## src/rtl/shifter_pipe.sv

```systemverilog
// shifter_pipe: two-stage barrel shifter for the FP ALU datapath.
// Stage 1 does the coarse shift (or leading-zero count); stage 2 the fine shift and flags.
module shifter_pipe #(
  parameter  int WIDTH = 24,
  parameter  int BYW   = 8,
  localparam int LZW   = $clog2(WIDTH + 1)
) (
  input  logic             clk,
  input  logic             rst_n,
  input  logic             in_valid,
  output logic             in_ready,
  input  logic [WIDTH-1:0] in,
  input  logic [BYW-1:0]   by,
  input  logic [1:0]       mode,
  output logic             out_valid,
  input  logic             out_ready,
  output logic [WIDTH-1:0] out,
  output logic             out_sticky,
  output logic             out_ovf,
  output logic [LZW-1:0]   out_lzc
);

  localparam int FB = 2;
  localparam int AW = (BYW > LZW) ? BYW : LZW;
  localparam int W2 = 2 * WIDTH;

  logic                    adv;
  logic                    norm, arith, go_left, go_right, sat;
  logic [BYW-1:0]          mag;
  logic [LZW-1:0]          lzc;
  logic [AW-1:0]           amt, coarse;
  logic [W2-1:0]           ext_l, ext_r;
  logic signed [W2-1:0]    ext_a;
  logic [WIDTH-1:0]        s1_data_d;
  logic                    s1_flag_d;
  logic [FB-1:0]           s1_fine_d;

  logic                    s1_v, s1_flag, s1_left, s1_right, s1_fill;
  logic [WIDTH-1:0]        s1_data;
  logic [FB-1:0]           s1_fine;
  logic [LZW-1:0]          s1_lzc;

  logic [W2-1:0]           e2_l, e2_r;
  logic signed [W2-1:0]    e2_a;
  logic [WIDTH-1:0]        out_d;
  logic                    flag_d;

  assign adv      = !out_valid || out_ready;
  assign in_ready = adv;

  // Stage 1: magnitude, LZC, coarse shift on the upper bits of the amount
  always_comb begin
    norm     = (mode == 2'b10);
    arith    = (mode == 2'b01);
    mag      = by[BYW-1] ? -by : by;
    lzc      = LZW'(WIDTH);
    for (int i = 0; i < WIDTH; i++)
      if (in[i]) lzc = LZW'(WIDTH - 1 - i);
    amt      = norm ? AW'(lzc) : AW'(mag);
    go_left  = norm | (!by[BYW-1] & (|by));
    go_right = !norm & by[BYW-1];
    sat      = (amt >= AW'(WIDTH));
    coarse   = amt & ~AW'((1 << FB) - 1);
    ext_l    = {{WIDTH{1'b0}}, in} << coarse;
    ext_r    = {in, {WIDTH{1'b0}}} >> coarse;
    ext_a    = $signed({in, {WIDTH{1'b0}}}) >>> coarse;

    s1_data_d = in;
    s1_flag_d = 1'b0;
    s1_fine_d = '0;
    if (sat && (go_left || go_right)) begin
      // whole operand leaves the word; only the sign fill can survive
      s1_data_d = {WIDTH{go_right & arith & in[WIDTH-1]}};
      s1_flag_d = !norm & (|in);
    end else if (go_left) begin
      s1_data_d = ext_l[WIDTH-1:0];
      s1_flag_d = |ext_l[W2-1:WIDTH];
      s1_fine_d = amt[FB-1:0];
    end else if (go_right) begin
      s1_data_d = arith ? ext_a[W2-1:WIDTH] : ext_r[W2-1:WIDTH];
      s1_flag_d = arith ? (|ext_a[WIDTH-1:0]) : (|ext_r[WIDTH-1:0]);
      s1_fine_d = amt[FB-1:0];
    end
  end

  // Stage 2: fine shift, flags accumulate across both stages
  always_comb begin
    e2_l   = {{WIDTH{1'b0}}, s1_data} << s1_fine;
    e2_r   = {s1_data, {WIDTH{1'b0}}} >> s1_fine;
    e2_a   = $signed({s1_data, {WIDTH{1'b0}}}) >>> s1_fine;
    out_d  = s1_data;
    flag_d = s1_flag;
    if (s1_left) begin
      out_d  = e2_l[WIDTH-1:0];
      flag_d = s1_flag | (|e2_l[W2-1:WIDTH]);
    end else if (s1_right) begin
      out_d  = s1_fill ? e2_a[W2-1:WIDTH] : e2_r[W2-1:WIDTH];
      flag_d = s1_flag | (s1_fill ? (|e2_a[WIDTH-1:0]) : (|e2_r[WIDTH-1:0]));
    end
  end

  always_ff @(posedge clk or negedge rst_n) begin
    if (!rst_n) begin
      s1_v       <= 1'b0;
      s1_data    <= '0;
      s1_flag    <= 1'b0;
      s1_fine    <= '0;
      s1_left    <= 1'b0;
      s1_right   <= 1'b0;
      s1_fill    <= 1'b0;
      s1_lzc     <= '0;
      out_valid  <= 1'b0;
      out        <= '0;
      out_sticky <= 1'b0;
      out_ovf    <= 1'b0;
      out_lzc    <= '0;
    end else if (adv) begin
      s1_v       <= in_valid;
      s1_data    <= s1_data_d;
      s1_flag    <= s1_flag_d;
      s1_fine    <= s1_fine_d;
      s1_left    <= go_left;
      s1_right   <= go_right;
      s1_fill    <= go_right & arith & in[WIDTH-1];
      s1_lzc     <= norm ? lzc : '0;
      out_valid  <= s1_v;
      out        <= out_d;
      out_sticky <= s1_right & flag_d;
      out_ovf    <= s1_left & flag_d;
      out_lzc    <= s1_lzc;
    end
  end

endmodule
```

## config.mk

```make
export PLATFORM = ihp-sg13g2
export DESIGN_NAME = shifter_pipe
export DESIGN_NICKNAME = d
export VERILOG_FILES = /design/src/rtl/shifter_pipe.sv
export SDC_FILE = /design/constraint.sdc
export NUM_CORES = 1
export LEC_CHECK = 0
export ABC_AREA = 1
export BUFFER_PORTS_ARGS = -buffer_cell sg13g2_buf_4
export CAP_MARGIN = 20
export CORE_UTILIZATION = 50
export CTS_BUF_LIST = sg13g2_buf_16
export DETAILED_ROUTE_END_ITERATION = 16
export MAX_ROUTING_LAYER = Metal4
export PLACE_DENSITY = 0.69
export SLEW_MARGIN = 25
export SYNTH_ARGS = -nofsm -noshare
export SYNTH_HDL_FRONTEND = slang
export SYNTH_SLANG_ARGS = --single-unit
```

## constraint.sdc

```tcl
create_clock -name clk -period 2.29 [get_ports clk]
set_input_delay 0.229 -clock clk [delete_from_list [all_inputs] [get_ports clk]]
set_output_delay 0.229 -clock clk [all_outputs]
set_load 0.1 [all_outputs]
```

## ihp-sg13g2_excerpts/config.mk

```make
# Some lines of ihp-sg13g2/config.mk
# The design's config.mk overrides what is set with ?=.
export DONT_USE_CELLS += \
sg13g2_lgcp_1 \
sg13g2_sighold \
sg13g2_slgcp_1 \
sg13g2_dfrbp_2
export IO_PLACER_V ?= Metal2
export IO_PLACER_H ?= Metal3
export CORE_MARGIN ?= 17.5
export PLACE_DENSITY ?= 0.65
export MIN_ROUTING_LAYER    ?= Metal2
export MAX_ROUTING_LAYER    ?= Metal5
```

## ihp-sg13g2_excerpts/tech.lef

```lef
# Some lines of ihp-sg13g2/lef/sg13g2_tech.lef
LAYER Metal2
  TYPE ROUTING ;
  DIRECTION VERTICAL ;
  PITCH 0.48 ;
  WIDTH 0.20 ;
END Metal2
LAYER Metal3
  TYPE ROUTING ;
  DIRECTION HORIZONTAL ;
  PITCH 0.42 ;
  WIDTH 0.20 ;
END Metal3
LAYER Metal4
  TYPE ROUTING ;
  DIRECTION VERTICAL ;
  PITCH 0.48 ;
  WIDTH 0.20 ;
END Metal4
LAYER Metal5
  TYPE ROUTING ;
  DIRECTION HORIZONTAL ;
  PITCH 0.42 ;
  WIDTH 0.20 ;
END Metal5
# Some lines of ihp-sg13g2/lef/sg13g2_stdcell.lef
SITE CoreSite
  CLASS CORE ;
  SIZE 0.48 BY 3.78 ;
END CoreSite
```

## ihp-sg13g2_excerpts/setRC.tcl

```tcl
# Some lines of ihp-sg13g2/setRC.tcl
# kohm/um and pF/um, for estimates until the routed wires are extracted.
set_layer_rc -layer Metal2 -resistance 2.53519E-03 -capacitance 1.69121E-04
set_layer_rc -layer Metal3 -resistance 1.54329E-03 -capacitance 1.82832E-04
set_layer_rc -layer Metal4 -resistance 6.31424E-04 -capacitance 1.66454E-04
set_layer_rc -layer Metal5 -resistance 6.84051E-04 -capacitance 8.57431E-05
set_wire_rc -signal -resistance 2.07259E-03 -capacitance 1.73072E-04
set_wire_rc -clock -resistance 2.48603E-03 -capacitance 1.44812E-04
```

## ihp-sg13g2_excerpts/cells.lib

```liberty
/* Excerpt of the cell library that the flow read, with its values unchanged. It holds, for a
   selection of cell families, the type with the most instances after synthesis (run 1). It also
   covers part of the worst setup path after synthesis (run 1). Delay tables are given for some arcs
   of that path, cut to the rows and columns near its slews and loads. Everything else is left out.
   */
/* ihp-sg13g2/lib/sg13g2_stdcell_typ_1p20V_25C.lib */
library (sg13g2_stdcell_typ_1p20V_25C) {
  delay_model : table_lookup;
  capacitive_load_unit (1,pf);
  leakage_power_unit : "1pW";
  time_unit : "1ns";
  voltage_unit : "1V";
  nom_temperature : 25;
  nom_voltage : 1.2;
  operating_conditions (sg13g2_stdcell_typ_1p20V_25C) {
    process : 1;
    temperature : 25;
    voltage : 1.2;
  }
  lu_table_template (TIMING_DELAY_7x7ds1) {
    variable_1 : input_net_transition;
    variable_2 : total_output_net_capacitance;
  }
  cell (sg13g2_a21oi_1) {
    area : 9.072;
    cell_leakage_power : 114.477;
    pin (Y) {
      direction : "output";
      function : "!((A1*A2)+B1)";
      timing () {
        related_pin : "A1";
        timing_sense : negative_unate;
        timing_type : combinational;
        cell_rise (TIMING_DELAY_7x7ds1) {
          index_1 ("0.0186, 0.0966, 0.174");
          index_2 ("0.001, 0.0234, 0.039");
          values ( \
            "0.0469102, 0.178703, 0.268736", \
            "0.0726478, 0.211162, 0.301619", \
            "0.0867366, 0.238452, 0.33006" \
          );
        }
      }
    }
    pin (A1) {
      direction : "input";
      capacitance : 0.00301392;
    }
    pin (A2) {
      direction : "input";
      capacitance : 0.00304949;
    }
    pin (B1) {
      direction : "input";
      capacitance : 0.00287829;
    }
  }
  cell (sg13g2_inv_1) {
    area : 5.4432;
    cell_leakage_power : 63.0032;
    pin (Y) {
      direction : "output";
      function : "!(A)";
      timing () {
        related_pin : "A";
        timing_sense : negative_unate;
        timing_type : combinational;
        cell_fall (TIMING_DELAY_7x7ds1) {
          index_1 ("0.0186, 0.0966");
          index_2 ("0.001, 0.0234");
          values ( \
            "0.0198838, 0.0721482", \
            "0.0396842, 0.11785" \
          );
        }
      }
    }
    pin (A) {
      direction : "input";
      capacitance : 0.00286745;
    }
  }
  cell (sg13g2_nand2_1) {
    area : 7.2576;
    cell_leakage_power : 81.2456;
    pin (Y) {
      direction : "output";
      function : "!(A*B)";
    }
    pin (A) {
      direction : "input";
      capacitance : 0.00288593;
    }
    pin (B) {
      direction : "input";
      capacitance : 0.00297812;
    }
  }
  cell (sg13g2_nand2_2) {
    area : 10.8864;
    pin (Y) {
      direction : "output";
      function : "!(A*B)";
      timing () {
        related_pin : "A";
        timing_sense : negative_unate;
        timing_type : combinational;
        cell_rise (TIMING_DELAY_7x7ds1) {
          index_1 ("0.0186, 0.0966, 0.174");
          index_2 ("0.001, 0.0468");
          values ( \
            "0.0204448, 0.0866931", \
            "0.0389719, 0.129352", \
            "0.0479238, 0.162963" \
          );
        }
      }
    }
    pin (A) {
      direction : "input";
      capacitance : 0.00559162;
    }
    pin (B) {
      direction : "input";
      capacitance : 0.00571313;
    }
  }
  cell (sg13g2_nor2_2) {
    area : 10.8864;
    pin (Y) {
      direction : "output";
      function : "!(A+B)";
      timing () {
        related_pin : "A";
        timing_sense : negative_unate;
        timing_type : combinational;
        cell_rise (TIMING_DELAY_7x7ds1) {
          index_1 ("0.0186, 0.0966");
          index_2 ("0.001, 0.0234, 0.039");
          values ( \
            "0.0393946, 0.106203, 0.15156", \
            "0.0627281, 0.136898, 0.183051" \
          );
        }
      }
    }
    pin (A) {
      direction : "input";
      capacitance : 0.00580332;
    }
    pin (B) {
      direction : "input";
      capacitance : 0.00560432;
    }
  }
  cell (sg13g2_o21ai_1) {
    area : 9.072;
    cell_leakage_power : 126.64;
    pin (Y) {
      direction : "output";
      function : "!((A1+A2)*B1)";
    }
    pin (A1) {
      direction : "input";
      capacitance : 0.00337155;
    }
    pin (A2) {
      direction : "input";
      capacitance : 0.0033406;
    }
    pin (B1) {
      direction : "input";
      capacitance : 0.00320963;
    }
  }
}
```

# Use of the excerpt's cells after synthesis (run 1)
[synth_cell_usage]
columns = ["cell_type", "n", "area_um2"]
rows = [
  ["nand2_1", 292, 2119.2],
  ["o21ai_1", 170, 1542.2],
  ["inv_1", 138, 751.2],
  ["a21oi_1", 119, 1079.6],
  ["nand2_2", 31, 337.5],
  ["nor2_2", 23, 250.4],
  ["other types (26)", 477, 7273.5],
  ["total", 1250, 13353.5],
]

# Slew, load and delay along the worst setup path after synthesis (run 1)
# OpenSTA, ideal clock, no wires.
[synth_launch]
path_kind = "in2reg"
port_arrival_ns = 0.2290
[synth_arcs]
columns = ["cell_type", "arc", "edges", "in_slew_ns", "fanout", "load_pF", "arc_delay_ns", "out_arrival_ns"]
rows = [
  ["nor2_2", "A -> Y", "fall -> rise", 0.0000, 5, 0.0146, 0.0733, 0.3023],
  ["nand4_1", "A -> Y", "rise -> fall", 0.0756, 4, 0.0167, 0.2058, 0.5081],
  ["nor2_2", "B -> Y", "fall -> rise", 0.2175, 3, 0.0115, 0.1165, 0.6245],
  ["nand2_2", "A -> Y", "rise -> fall", 0.0976, 3, 0.0108, 0.0749, 0.6995],
  ["nor2_2", "B -> Y", "fall -> rise", 0.0574, 2, 0.0117, 0.0771, 0.7765],
  ["buf_8", "A -> X", "rise -> rise", 0.0715, 10, 0.0526, 0.1019, 0.8784],
  ["buf_16", "A -> X", "rise -> rise", 0.0413, 10, 0.0437, 0.0754, 0.9539],
  ["nor2_2", "B -> Y", "rise -> fall", 0.0258, 3, 0.0106, 0.0343, 0.9882],
  ["nand2b_2", "A_N -> Y", "fall -> fall", 0.0363, 2, 0.0083, 0.1096, 1.0977],
  ["nand2_1", "A -> Y", "fall -> rise", 0.0496, 2, 0.0060, 0.0474, 1.1452],
  ["inv_1", "A -> Y", "rise -> fall", 0.0412, 1, 0.0032, 0.0314, 1.1765],
  ["o21ai_1", "A2 -> Y", "fall -> rise", 0.0208, 2, 0.0059, 0.0938, 1.2704],
  ["nand4_1", "A -> Y", "rise -> fall", 0.1004, 1, 0.0028, 0.0994, 1.3697],
  ["nor3_1", "C -> Y", "fall -> rise", 0.0814, 1, 0.0029, 0.0927, 1.4624],
  ["nand2_1", "A -> Y", "rise -> fall", 0.0858, 1, 0.0028, 0.0588, 1.5212],
  ["nand2_1", "A -> Y", "fall -> rise", 0.0416, 1, 0.0029, 0.0350, 1.5562],
  ["nand2_1", "A -> Y", "rise -> fall", 0.0297, 1, 0.0030, 0.0422, 1.5984],
  ["a21oi_1", "A1 -> Y", "fall -> rise", 0.0339, 1, 0.0060, 0.0814, 1.6798],
  ["nand2_2", "B -> Y", "rise -> fall", 0.0872, 1, 0.0055, 0.0654, 1.7452],
  ["nand2_2", "A -> Y", "fall -> rise", 0.0360, 1, 0.0057, 0.0319, 1.7772],
  ["nand2_2", "A -> Y", "rise -> fall", 0.0328, 1, 0.0014, 0.0326, 1.8097],
]
[synth_capture]
arrival_time_ns = 1.8097
required_ns = 2.1719
path_slack_ns = 0.3622

==> results.md, run 1 <==
| Step | Parameter | This run |
|---|---|---|
| pwr | Leakage | 674 nW |
| synthesis | Cells taking the most area after synthesis | sg13g2_dfrbpq_1 25%, sg13g2_nand2_1 16%, sg13g2_o21ai_1 12%, sg13g2_a21oi_1 8.1%, sg13g2_nor2_1 6.0% |
| sta | Clock skew after layout | 0.00629 ns |
| floorplanning | DIE HEIGHT | 198 um |
| cts | Clock root buffer | sg13g2_buf_16 |
| floorplanning | Starting density of the core | 51.7% |
| synthesis | Synth Area per Inst | 10.7 um^2 |
| final layout | Layout overhead on the synthesized area | 22.0% |
| grt | Global route overflow | 0 |
| place | Routability congestion estimate | 0.755 |
| synthesis | Netlist cell types | 32 |
| detailed routing | Routed length on Metal2 | 17100 um |
| grt | Maximum number of pins on one net before global-route repair | 17 |
| synthesis | Number of nets produced by synthesis | 1288 |
| final layout | Commonest cells after routing, fill and taps aside | 291 x sg13g2_nand2_1, 190 x sg13g2_buf_1, 170 x sg13g2_o21ai_1 |
| detailed routing | Vias/cell | 6.31 |
| sta | Pins over their fanout limit | 1 |
| final layout | Non-Filler Instances | 1493 |
| floorplanning | CORE AREA | 25800 um^2 |
| final layout | Total number of nets in the final design | 1521 |
| cts | CTS Hold Bufs | 0 |
| grt | Wire length of the first global-routing pass | 57500 um |
| detailed routing | Detailed Route WL | 36700 um |
| synthesis | Number of register bits inferred by synthesis | 68 |
| critical path | Count of buffer and inverter cells on the critical path | 7 |
| detailed routing | Detail Route Metal3 WL | 16400 um |
| final layout | Fraction of final layout cells with drive strength greater than 1 | 12.5% |
| floorplanning | Horiz. Die Dim | 198 um |
| floorplanning | Total Die Area | 39400 um^2 |
| synthesis | Sequential element share of the synthesized area | 24.9% |
| pwr | PwrDens | 340 nW/um^2 |
| pwr | Peak supply drop | 8350 uV |
| grt | Via count of the first global-routing pass | 9155 |
| floorplanning | Top-level I/O count | 71 |
| cts | CTS clk-pin slew, worst paths | 0.02 ns |
| final layout | Final Instance Area | 16300 um^2 |
| sta | Count of endpoints failing hold in the final timing report | 0 |
| critical path | Kind of launch point of the worst setup path | input pin |
| sta | # setup viols final | 0 |
| sta | Minimum clock period after layout | 2.16 ns |
| critical path | Peak fanout along the critical path | 8 |
| critical path | Worst path top cell family by delay | simple AND/OR/NAND/NOR gates |
| grt | Total GRT Usage | 17.3% |
| outcome | Result of the run | complete, but fails checks |
| outcome | Violated checks | max-fanout violations |
| sta | Worst relative slew slack | 84.8% |
| sta | Worst-margin pin slew | 0.381 ns |
| synthesis | Area fraction of the dominant cell type after synthesis | 24.9% |
| synthesis | Post-synthesis instance total | 1250 |
| worst hold path | Min-Delay Path Class | input pin to flop |
| detailed routing | Count of antenna-violating nets left after detailed routing | 0 |
| critical path | Data required, critical path | 2.39 ns |
| final layout | Diodes inserted | 0 |
| final layout | Most common library cell in the layout ignoring fill and taps | sg13g2_nand2_1 |
| sta | Highest attainable clock frequency | 0.464 GHz |
| place | Placement Cell Area | 15500 um^2 |
| detailed routing | Routed wirelength normalized by instance count | 24.6 um |
| critical path | Highest cell delay on the worst timing path | 0.17 ns |
| floorplanning | N_taps | 0 |
| cts | Skew-Pair Late Insertion Delay | 0.21 ns |
| detailed routing | DR DRC count | 0 |
| flow run | Reported max-cap violation count | 0 |
| grt | Antenna violations before repair | 0 |
| sta | Max Transition Viols Final | 0 |
| synthesis | Dominant cell type by area after synthesis | sg13g2_dfrbpq_1 |
| critical path | CP Capture Type | flop |
| synthesis | Count of yosys warnings during synthesis | 1 |
| place | Number of buffers added on ports | 70 |
| detailed routing | Detailed Route Iter0 Violations | 743 |
| place | Hpwl dp | 31500 um |
| cts | Longest Clk Path Bufs | 2 |
| cts | Post-CTS Setup Repair Bufs | 0 |
| floorplanning | Number of rows created at floorplan | 42 |
| critical path | Worst endpoint data arrival time | 2.26 ns |
| cts | Cells resized by post-CTS repair | 0 |
| critical path | Most frequent cell on the critical path | sg13g2_nand2_1 |
| detailed routing | Total number of vias | 9423 |
| critical path | Standard cell with the maximum stage delay on the critical path | sg13g2_nand2b_1 |
| cts | CTS tree | built |
| synthesis | Post-synthesis instance area | 13400 um^2 |
| place | Number of cells in the design after placement | 1464 |
| detailed routing | Metal4 layer wire length in the routed design | 3180 um |
| cts | CTS HTree Levels | 4 |
| detailed routing | Number of search-and-repair iterations in the first detailed-routing pass | 4 |
| cts | TritonCTS buffer count | 17 |
| critical path | Crit Path Class | input pin to flop |
| sta | Crit share post-route | 94.2% |
| cts | Number of clock sinks | 68 |
## through the flow
step	hold WS (ns)	utilization (%)	worst slack (ns)	total power, mW	TNS (ns)
4_1_cts	0.177	63.1	0.231	5.54	0
5_1_grt	0.182	63.1	-0.00530	5.79	-0.00530
6_report	0.203	63.1	0.133	5.53	0
3_3_place_gp	0.276	59.8	0.0148	4.00	0
2_1_floorplan	0.266	-	0.362	3.36	0
3_5_place_dp	0.280	59.8	-0.0112	4.02	-0.0112
## where the power goes
group,switching [mW],total [mW],internal (mW)
Clock,0.418,1.50,1.08
Combinational,1.41,2.04,0.631
Sequential,0.0939,1.99,1.90
## worst register-to-register path: cells and delay by family (launching register included)
family | cells | stage delay (ns)
and+or+nand+nor | 1 | 0.10
AOI/OAI and AO/OA | 5 | 0.48
buffers and inverters | 3 | 0.53
DFF | 1 | 0.29
## synthesized netlist by cell type, drive strengths merged
master / count
nand2b: 20
nor2b: 10
a21o: 7
inv: 140
nand2: 323
nand3b: 6
nand4: 6
mux2: 9
a21oi: 119
a221oi: 20
nor3: 13
xor2: 1
nor4: 5
and2: 7
nor2: 133
and3: 1
a22oi: 60
o21ai: 170
dfrbpq: 68
nand3: 53
buf: 79
## layer usage
metal	global-route usage, %	share of wire (%)
Metal2	31.2	47
Metal5	-	0
Metal3	19.8	45
Metal4	0.349	8.7
## kinds of logic after synthesis
logic type	count (synthesis)	share of synthesized area (%)
muxes	9	1.22
buffers and inverters	219	11.2
xor gates and xnor gates	1	0.109
DFF	68	24.9
and+or+nand+nor	577	35.2
AOI/OAI and AO/OA	376	27.3
## registers in the layout, summed over array words and instances, names as in the netlist
signal	flops
s1_lzc	5
s1_flag	1
out_ovf	1
out	24
s1_left	1
s1_v	1
s1_data	24
out_lzc	5
s1_fine	2
out_sticky	1
s1_right	1
out_valid	1
s1_fill	1
## area by class of cell
class                   instances  area [um^2]
multi-input cells             963         8530
clock buffers                  17          771
fillers                      1516         9530
inverters                     140          769
clock inverters                12         65.3
repair buffers                293         2830
flip-flops and latches         68         3330
## path summary, 6_finish.rpt
check,cells after the start,slack (ns),from,endpoint
worst max register to register,9,0.76,s1_fine[0]$_DFFE_PN0P_,out[4]$_DFFE_PN0P_
min in group asynchronous,1,0.22,rst_n,out_sticky$_DFFE_PN0P_
worst min-delay path,3,0.20,in_valid,s1_v$_DFFE_PN0P_
worst max-delay path,25,0.13,in[7],s1_flag$_DFFE_PN0P_
worst min register to register,2,0.29,s1_v$_DFFE_PN0P_,out_valid$_DFFE_PN0P_
max in group asynchronous,4,1.47,rst_n,s1_data[1]$_DFFE_PN0P_
No activity file was read; power rests on OpenSTA's default activity.
==> run 2, diff against run 1 <==
Settings changed: CTS_BUF_LIST sg13g2_buf_16 to sg13g2_buf_2 sg13g2_buf_4 sg13g2_buf_8, GPL_TIMING_DRIVEN set to 0.
==> run 2 against run 1 <==
  * The flow finishes with violations (max-fanout violations, negative setup slack)
  * Sequential share of layout area up 0.42 points
  * Count of clock-buffer cells in the layout unchanged
  * Maximum frequency down 7.2%
  * Global-route usage up 2.3 points
  * Register-to-register slack worse by 0.58 ns
  * Clock skew about the same
  * Combinational power up 4%
  * Sequential cell count unchanged
  * Non-clock buffer count down 36
  * Setup slack worse by 0.17 ns
  * Die area unchanged
  * Largest cell class unchanged
==> results.md, run 2 (same netlist as run 1, synthesis figures left out) <==
| Step | Parameter | This run |
|---|---|---|
| outcome | Result of the run | complete, but fails checks |
| outcome | Violated checks | max-fanout violations, negative setup slack |
| sta | Highest attainable clock frequency | 0.430 GHz |
| floorplanning | DIE HEIGHT | 198 um |
| critical path | Worst endpoint data arrival time | 2.45 ns |
| critical path | Origin of the critical flop-to-flop path | s1_fine[0]$_DFFE_PN0P_ |
| pwr | Psw | 1.92 mW |
| cts | CTS tree | built |
| grt | Total GRT Usage | 19.6% |
| sta | RSZ-0062 raised after global routing | yes |
| grt | Maximum number of pins on one net before global-route repair | 17 |
| critical path | Worst-case register-to-register setup slack | 0.18 ns |
| critical path | Critical R2R Capture | out[7]$_DFFE_PN0P_ |
| critical path | Most frequent cell on the critical path | sg13g2_nand2_2 |
| detailed routing | Vias/cell | 6.86 |
| pwr | Switching Fraction | 38.3% |
| final layout | Layout overhead on the synthesized area | 19.6% |
| place | Hpwl dp | 35800 um |
| sta | Max Transition Viols Final | 0 |
| floorplanning | Starting density of the core | 51.7% |
| sta | Final setup slack of the worst path | -0.0348 ns |
| worst hold path | Source of the worst hold timing path | in_valid |
| grt | Global route overflow | 0 |
| pwr | Peak supply drop | 8110 uV |
| pwr | Cell-internal power | 3.08 mW |
| critical path | Crit Path Class | input pin to flop |
| detailed routing | Total number of vias | 10000 |
| detailed routing | Detailed Route WL | 42600 um |
| critical path | Crit path depth | 26 |
| critical path | Kind of launch point of the worst setup path | input pin |
| place | Placement Cell Area | 15000 um^2 |
| place | Number of cells in the design after placement | 1404 |
| worst hold path | Cell count of the worst hold path | 3 |
| critical path | Worst Reg-to-Reg Cells | 11 |
| critical path | Standard cell with the maximum stage delay on the critical path | sg13g2_nand4_1 |
| grt | Wire length of the first global-routing pass | 62800 um |
| detailed routing | Routed wirelength normalized by instance count | 29.3 um |
| sta | Crit share post-route | 102% |
| critical path | Peak fanout along the critical path | 8 |
| sta | Clock skew after layout | 0.00678 ns |
| grt | Antenna violations before repair | 0 |
| pwr | Leakage | 693 nW |
| cts | CTS clk-pin slew, worst paths | 0.03 ns |
| sta | Worst-margin pin slew | 0.465 ns |
| final layout | Diodes inserted | 0 |
| pwr | PwrDens | 313 nW/um^2 |
| floorplanning | Horiz. Die Dim | 198 um |
| cts | TritonCTS buffer count | 17 |
| pwr | Part of the power in combinational logic | 42.4% |
| pwr | Overall Power | 5.00 mW |
| cts | Skew-Pair Late Insertion Delay | 0.23 ns |
| floorplanning | Number of rows created at floorplan | 42 |
| cts | Longest Clk Path Bufs | 2 |
| final layout | Commonest cells after routing, fill and taps aside | 277 x sg13g2_nand2_1, 170 x sg13g2_o21ai_1, 141 x sg13g2_inv_1 |
| final layout | Non-Filler Instances | 1457 |
| floorplanning | Total Die Area | 39400 um^2 |
| final layout | Fraction of final layout cells with drive strength greater than 1 | 17.0% |
| floorplanning | N_taps | 0 |
| detailed routing | Number of search-and-repair iterations in the first detailed-routing pass | 5 |
| cts | CTS HTree Levels | 4 |
| critical path | Worst path top cell family by delay | simple AND/OR/NAND/NOR gates |
| pwr | Share of total power in sequential cells | 39.6% |
| detailed routing | Detailed Route Iter0 Violations | 1245 |
| critical path | Count of buffer and inverter cells on the critical path | 10 |
| place | Routability congestion estimate | 0.745 |
| flow run | Reported max-cap violation count | 0 |
| sta | Minimum clock period after layout | 2.32 ns |
| final layout | Most common library cell in the layout ignoring fill and taps | sg13g2_nand2_1 |
| worst hold path | Min-Delay Path Class | input pin to flop |
| detailed routing | DR DRC count | 0 |
| final layout | Final Instance Area | 16000 um^2 |
| pwr | Clock network power share | 17.9% |
| sta | Count of endpoints failing hold in the final timing report | 0 |
| sta | Worst Hold Slack | 0.178 ns |
| detailed routing | Count of antenna-violating nets left after detailed routing | 0 |
| cts | Number of clock sinks | 68 |
| final layout | Registers with the most flip-flops | out x24, s1_data x24 |
| critical path | CP Capture Type | flop |
| critical path | Data required, critical path | 2.41 ns |
| final layout | Total number of nets in the final design | 1485 |
| floorplanning | Top-level I/O count | 71 |
| critical path | Highest cell delay on the worst timing path | 0.15 ns |
| place | Number of buffers added on ports | 68 |
| sta | Pins over their fanout limit | 1 |
| sta | Worst relative slew slack | 81.4% |
| sta | # setup viols final | 1 |
| worst hold path | Hold Path End | s1_v$_DFFE_PN0P_ |
| critical path | Launch point of the worst path | in[16] |
| cts | Clock root buffer | sg13g2_buf_8 |
| grt | Via count of the first global-routing pass | 9194 |
| floorplanning | CORE AREA | 25800 um^2 |
run 2: cell count changes in the layout (fill, tap and decap cells not counted), moves of 6 or more:
cell and delta:
sg13g2_buf_4 +6, sg13g2_a21oi_1 -7, sg13g2_inv_1 -9, sg13g2_buf_1 -55, sg13g2_buf_8 +20, sg13g2_nand2_2 +14
sg13g2_nor2_2 +8, sg13g2_inv_2 +9, sg13g2_buf_2 +9, sg13g2_buf_16 -16, sg13g2_nand2_1 -14, sg13g2_a21oi_2 +7
sg13g2_nor2_1 -8
run 2: worst max-delay path by stage:
stage                          endpoint  slack (ns)
finish              s1_flag$_DFFE_PN0P_       -0.03
floorplan           s1_flag$_DFFE_PN0P_        0.36
global route        s1_flag$_DFFE_PN0P_       -0.11
detailed placement  s1_flag$_DFFE_PN0P_       -0.74
CTS                 s1_flag$_DFFE_PN0P_       -0.04
global placement    s1_flag$_DFFE_PN0P_       -0.39
run 2: area by class of cell:
cell class | instances | area, um^2
fill | 1524 | 9860
multi-input combinational | 963 | 8670
sequential | 68 | 3330
timing repair buffer | 179 | 1980
inverter | 140 | 786
buffer | 78 | 737
clock buffer | 17 | 401
clock inverter | 12 | 65.3
run 2: timing repair:
item                       4_1_cts  5_1_grt
setup endpoints to repair       24       33
pin swaps                        8       24
hold buffers                     0        0
resized for setup               37       57
cloned                           0        0
setup buffers                   11       14
run 2: per-layer routing:
| metal | wire length [um] | GRT usage [%] |
|---|---|---|
| Metal5 | 0 | - |
| Metal2 | 17900 | 35.7 |
| Metal4 | 7050 | 2.40 |
| Metal3 | 17700 | 20.5 |
run 2: stage by stage:
step | setup TNS (ns) | worst slack, ns | utilization [%]
after floorplan | 0 | 0.362 | -
after global placement | -2.21 | -0.395 | 55.5
after detailed placement | -10.68 | -0.742 | 57.9
after CTS | -0.0442 | -0.0442 | 60.5
after global routing | -0.108 | -0.108 | 61.8
final | -0.0348 | -0.0348 | 61.8
run 2: tightest hold or removal path, delay by kind of cell:
family	cells	cell delay, ns
buffers and inverters	1	0.06
AND/OR/NAND/NOR	1	0.06
AO/OA/AOI/OAI	1	0.03
run 2: power groups by stage:
stage | sequential, mW | clock (mW) | combinational (mW)
after floorplan | 2.46 | 0 | 0.904
after global placement | 1.99 | 0 | 1.95
after detailed placement | 2.00 | 0 | 2.02
after CTS | 1.98 | 0.911 | 2.05
after global routing | 2.00 | 0.965 | 2.26
final | 1.98 | 0.897 | 2.12
==> run 3, diff against run 2 <==
Settings changed: CORE_UTILIZATION 50 to 34, PLACE_DENSITY 0.69 to not set.
==> run 3 against run 2 <==
  * Total power up 1.0%
  * Final area rose by 1.8%
  * Die area up 38%
  * Core utilization decreased by 20 points
  * Global-route usage decreased by 5.4 points
  * Combinational power grew 2%
  * Maximum frequency shrank 0.10%
  * Count of clock-buffer cells in the layout unchanged
  * The run still ends with max-fanout violations, negative setup slack unresolved
  * Wire length rose by 2.5%
==> results.md, run 3 (same netlist as run 1, synthesis figures left out) <==
| Step | Parameter | This run |
|---|---|---|
| floorplanning | DIE HEIGHT | 233 um |
| cts | TritonCTS buffer count | 17 |
| detailed routing | DR DRC count | 0 |
| final layout | Commonest cells after routing, fill and taps aside | 272 x sg13g2_nand2_1, 170 x sg13g2_o21ai_1, 151 x sg13g2_buf_1 |
| cts | CTS Hold Bufs | 0 |
| sta | Pins over their fanout limit | 1 |
| critical path | Origin of the critical flop-to-flop path | s1_fine[0]$_DFFE_PN0P_ |
| worst hold path | Hold Path End | s1_v$_DFFE_PN0P_ |
| sta | Final setup slack of the worst path | -0.0372 ns |
| cts | CTS clk-pin slew, worst paths | 0.03 ns |
| grt | Maximum number of pins on one net before global-route repair | 17 |
| floorplanning | CORE AREA | 38900 um^2 |
| grt | Wire length of the first global-routing pass | 64000 um |
| worst hold path | Cell count of the worst hold path | 3 |
| detailed routing | Routed wirelength normalized by instance count | 29.6 um |
| critical path | Most frequent cell on the critical path | sg13g2_nand2_2 |
| grt | Antenna violations before repair | 0 |
| floorplanning | N_taps | 0 |
| sta | Crit share post-route | 102% |
| sta | Total Negative Setup Slacks | -0.0372 ns |
| critical path | Highest cell delay on the worst timing path | 0.14 ns |
| floorplanning | Starting density of the core | 34.4% |
| final layout | Total number of nets in the final design | 1504 |
| detailed routing | Number of search-and-repair iterations in the first detailed-routing pass | 4 |
| final layout | Most common library cell in the layout ignoring fill and taps | sg13g2_nand2_1 |
| detailed routing | Vias/cell | 6.81 |
| critical path | Data required, critical path | 2.41 ns |
| final layout | Non-Filler Instances | 1476 |
| pwr | PwrDens | 311 nW/um^2 |
| cts | Longest Clk Path Bufs | 2 |
| worst hold path | Source of the worst hold timing path | in_valid |
| place | Number of buffers added on ports | 68 |
| critical path | CP Capture Type | flop |
| final layout | Diodes inserted | 0 |
| flow run | Reported max-cap violation count | 0 |
| place | Routability congestion estimate | 0.709 |
| sta | Clock skew after layout | 0.00983 ns |
| grt | Via count of the first global-routing pass | 9599 |
| critical path | Worst-case register-to-register setup slack | 0.19 ns |
| final layout | Fraction of final layout cells with drive strength greater than 1 | 17.8% |
| floorplanning | Number of rows created at floorplan | 52 |
| cts | Skew-Pair Late Insertion Delay | 0.23 ns |
| critical path | Critical R2R Capture | out[22]$_DFFE_PN0P_ |
| detailed routing | Detailed Route WL | 43700 um |
| sta | Highest attainable clock frequency | 0.430 GHz |
| outcome | Violated checks | max-fanout violations, negative setup slack |
| final layout | Layout overhead on the synthesized area | 21.7% |
| critical path | Crit Path Class | input pin to flop |
| grt | Global route overflow | 0 |
| detailed routing | Total number of vias | 10100 |
| outcome | Result of the run | complete, but fails checks |
| worst hold path | Min-Delay Path Class | input pin to flop |
| sta | Worst-margin pin slew | 0.475 ns |
| sta | Minimum clock period after layout | 2.33 ns |
| final layout | Registers with the most flip-flops | out x24, s1_data x24 |
| grt | Total GRT Usage | 14.2% |
| critical path | Kind of launch point of the worst setup path | input pin |
| critical path | Worst endpoint data arrival time | 2.45 ns |
| floorplanning | Horiz. Die Dim | 233 um |
| critical path | Standard cell with the maximum stage delay on the critical path | sg13g2_nor3_2 |
| critical path | Count of buffer and inverter cells on the critical path | 11 |
| sta | Max Transition Viols Final | 0 |
| final layout | Final Util | 41.8% |
| pwr | Peak supply drop | 7630 uV |
| critical path | Worst Reg-to-Reg Cells | 11 |
| sta | Worst Hold Slack | 0.182 ns |
| final layout | # fillers | 2589 |
| sta | Count of endpoints failing hold in the final timing report | 0 |
| sta | RSZ-0062 raised after global routing | yes |
| critical path | Worst path top cell family by delay | simple AND/OR/NAND/NOR gates |
| place | Hpwl dp | 36400 um |
| cts | CTS tree | built |
| detailed routing | Count of antenna-violating nets left after detailed routing | 0 |
| pwr | Leakage | 1480 nW |
| floorplanning | Total Die Area | 54400 um^2 |
| cts | Number of clock sinks | 68 |
| critical path | Peak fanout along the critical path | 8 |
| detailed routing | Detailed Route Iter0 Violations | 893 |
| place | Number of cells in the design after placement | 1406 |
| cts | Clock root buffer | sg13g2_buf_8 |
| sta | Worst relative slew slack | 81.0% |
| sta | # setup viols final | 1 |
| floorplanning | Top-level I/O count | 71 |
| cts | CTS HTree Levels | 4 |
-- run 3: through the flow --
step | setup slack (ns) | area, um^2 | total power, mW
global route | -0.178 | 16300 | 5.27
CTS | -0.0692 | 15700 | 4.95
detailed placement | -0.791 | 15000 | 4.02
finish | -0.0372 | 16300 | 5.05
floorplan | 0.362 | 13400 | 3.36
global placement | -0.415 | 14300 | 3.95
-- run 3: worst min-delay path, cell delays in order --
cell            delay [ns]
sg13g2_buf_4          0.06
sg13g2_nor2_1         0.06
sg13g2_a21oi_1        0.04
-- run 3: routing by layer --
metal | track usage, % | wire, um | up-vias
Metal1 | - | - | 4654
Metal2 | 24.0 | 18100 | 4696
Metal3 | 16.9 | 20000 | 703
Metal4 | 0.978 | 5630 | 0
Metal5 | - | 0 | -
-- run 3: repair_timing --
action	CTS	global route
setup buffers	13	30
hold endpoints to repair	0	0
setup endpoints to repair	23	20
resized for setup	37	80
pin swaps	12	35
-- run 3: power by group --
part,internal [mW],switching [mW]
clock network,0.555,0.345
logic,0.654,1.51
registers,1.90,0.0868
-- run 3: area by class of cell --
class                   instances  area (um^2)  area share [%]
flip-flops and latches         68         3330            20.5
clock buffers                  17          401            2.47
multi-input cells             963         8730            53.7
repair buffers                198         2180            13.4
clock inverters                12         65.3           0.402
plain buffers                  78          769            4.73
inverters                     140          787            4.84
-- run 3: worst max path at each step --
| stage | start | end | slack [ns] | cells past startpoint |
|---|---|---|---|---|
| finish | mode[0] | s1_flag$_DFFE_PN0P_ | -0.04 | 27 |
| global route | in[0] | s1_flag$_DFFE_PN0P_ | -0.18 | 28 |
| CTS | in[5] | s1_flag$_DFFE_PN0P_ | -0.07 | 29 |
| detailed placement | by[0] | s1_flag$_DFFE_PN0P_ | -0.79 | 25 |
| global placement | in[7] | s1_flag$_DFFE_PN0P_ | -0.42 | 27 |
| floorplan | by[0] | s1_flag$_DFFE_PN0P_ | 0.36 | 21 |
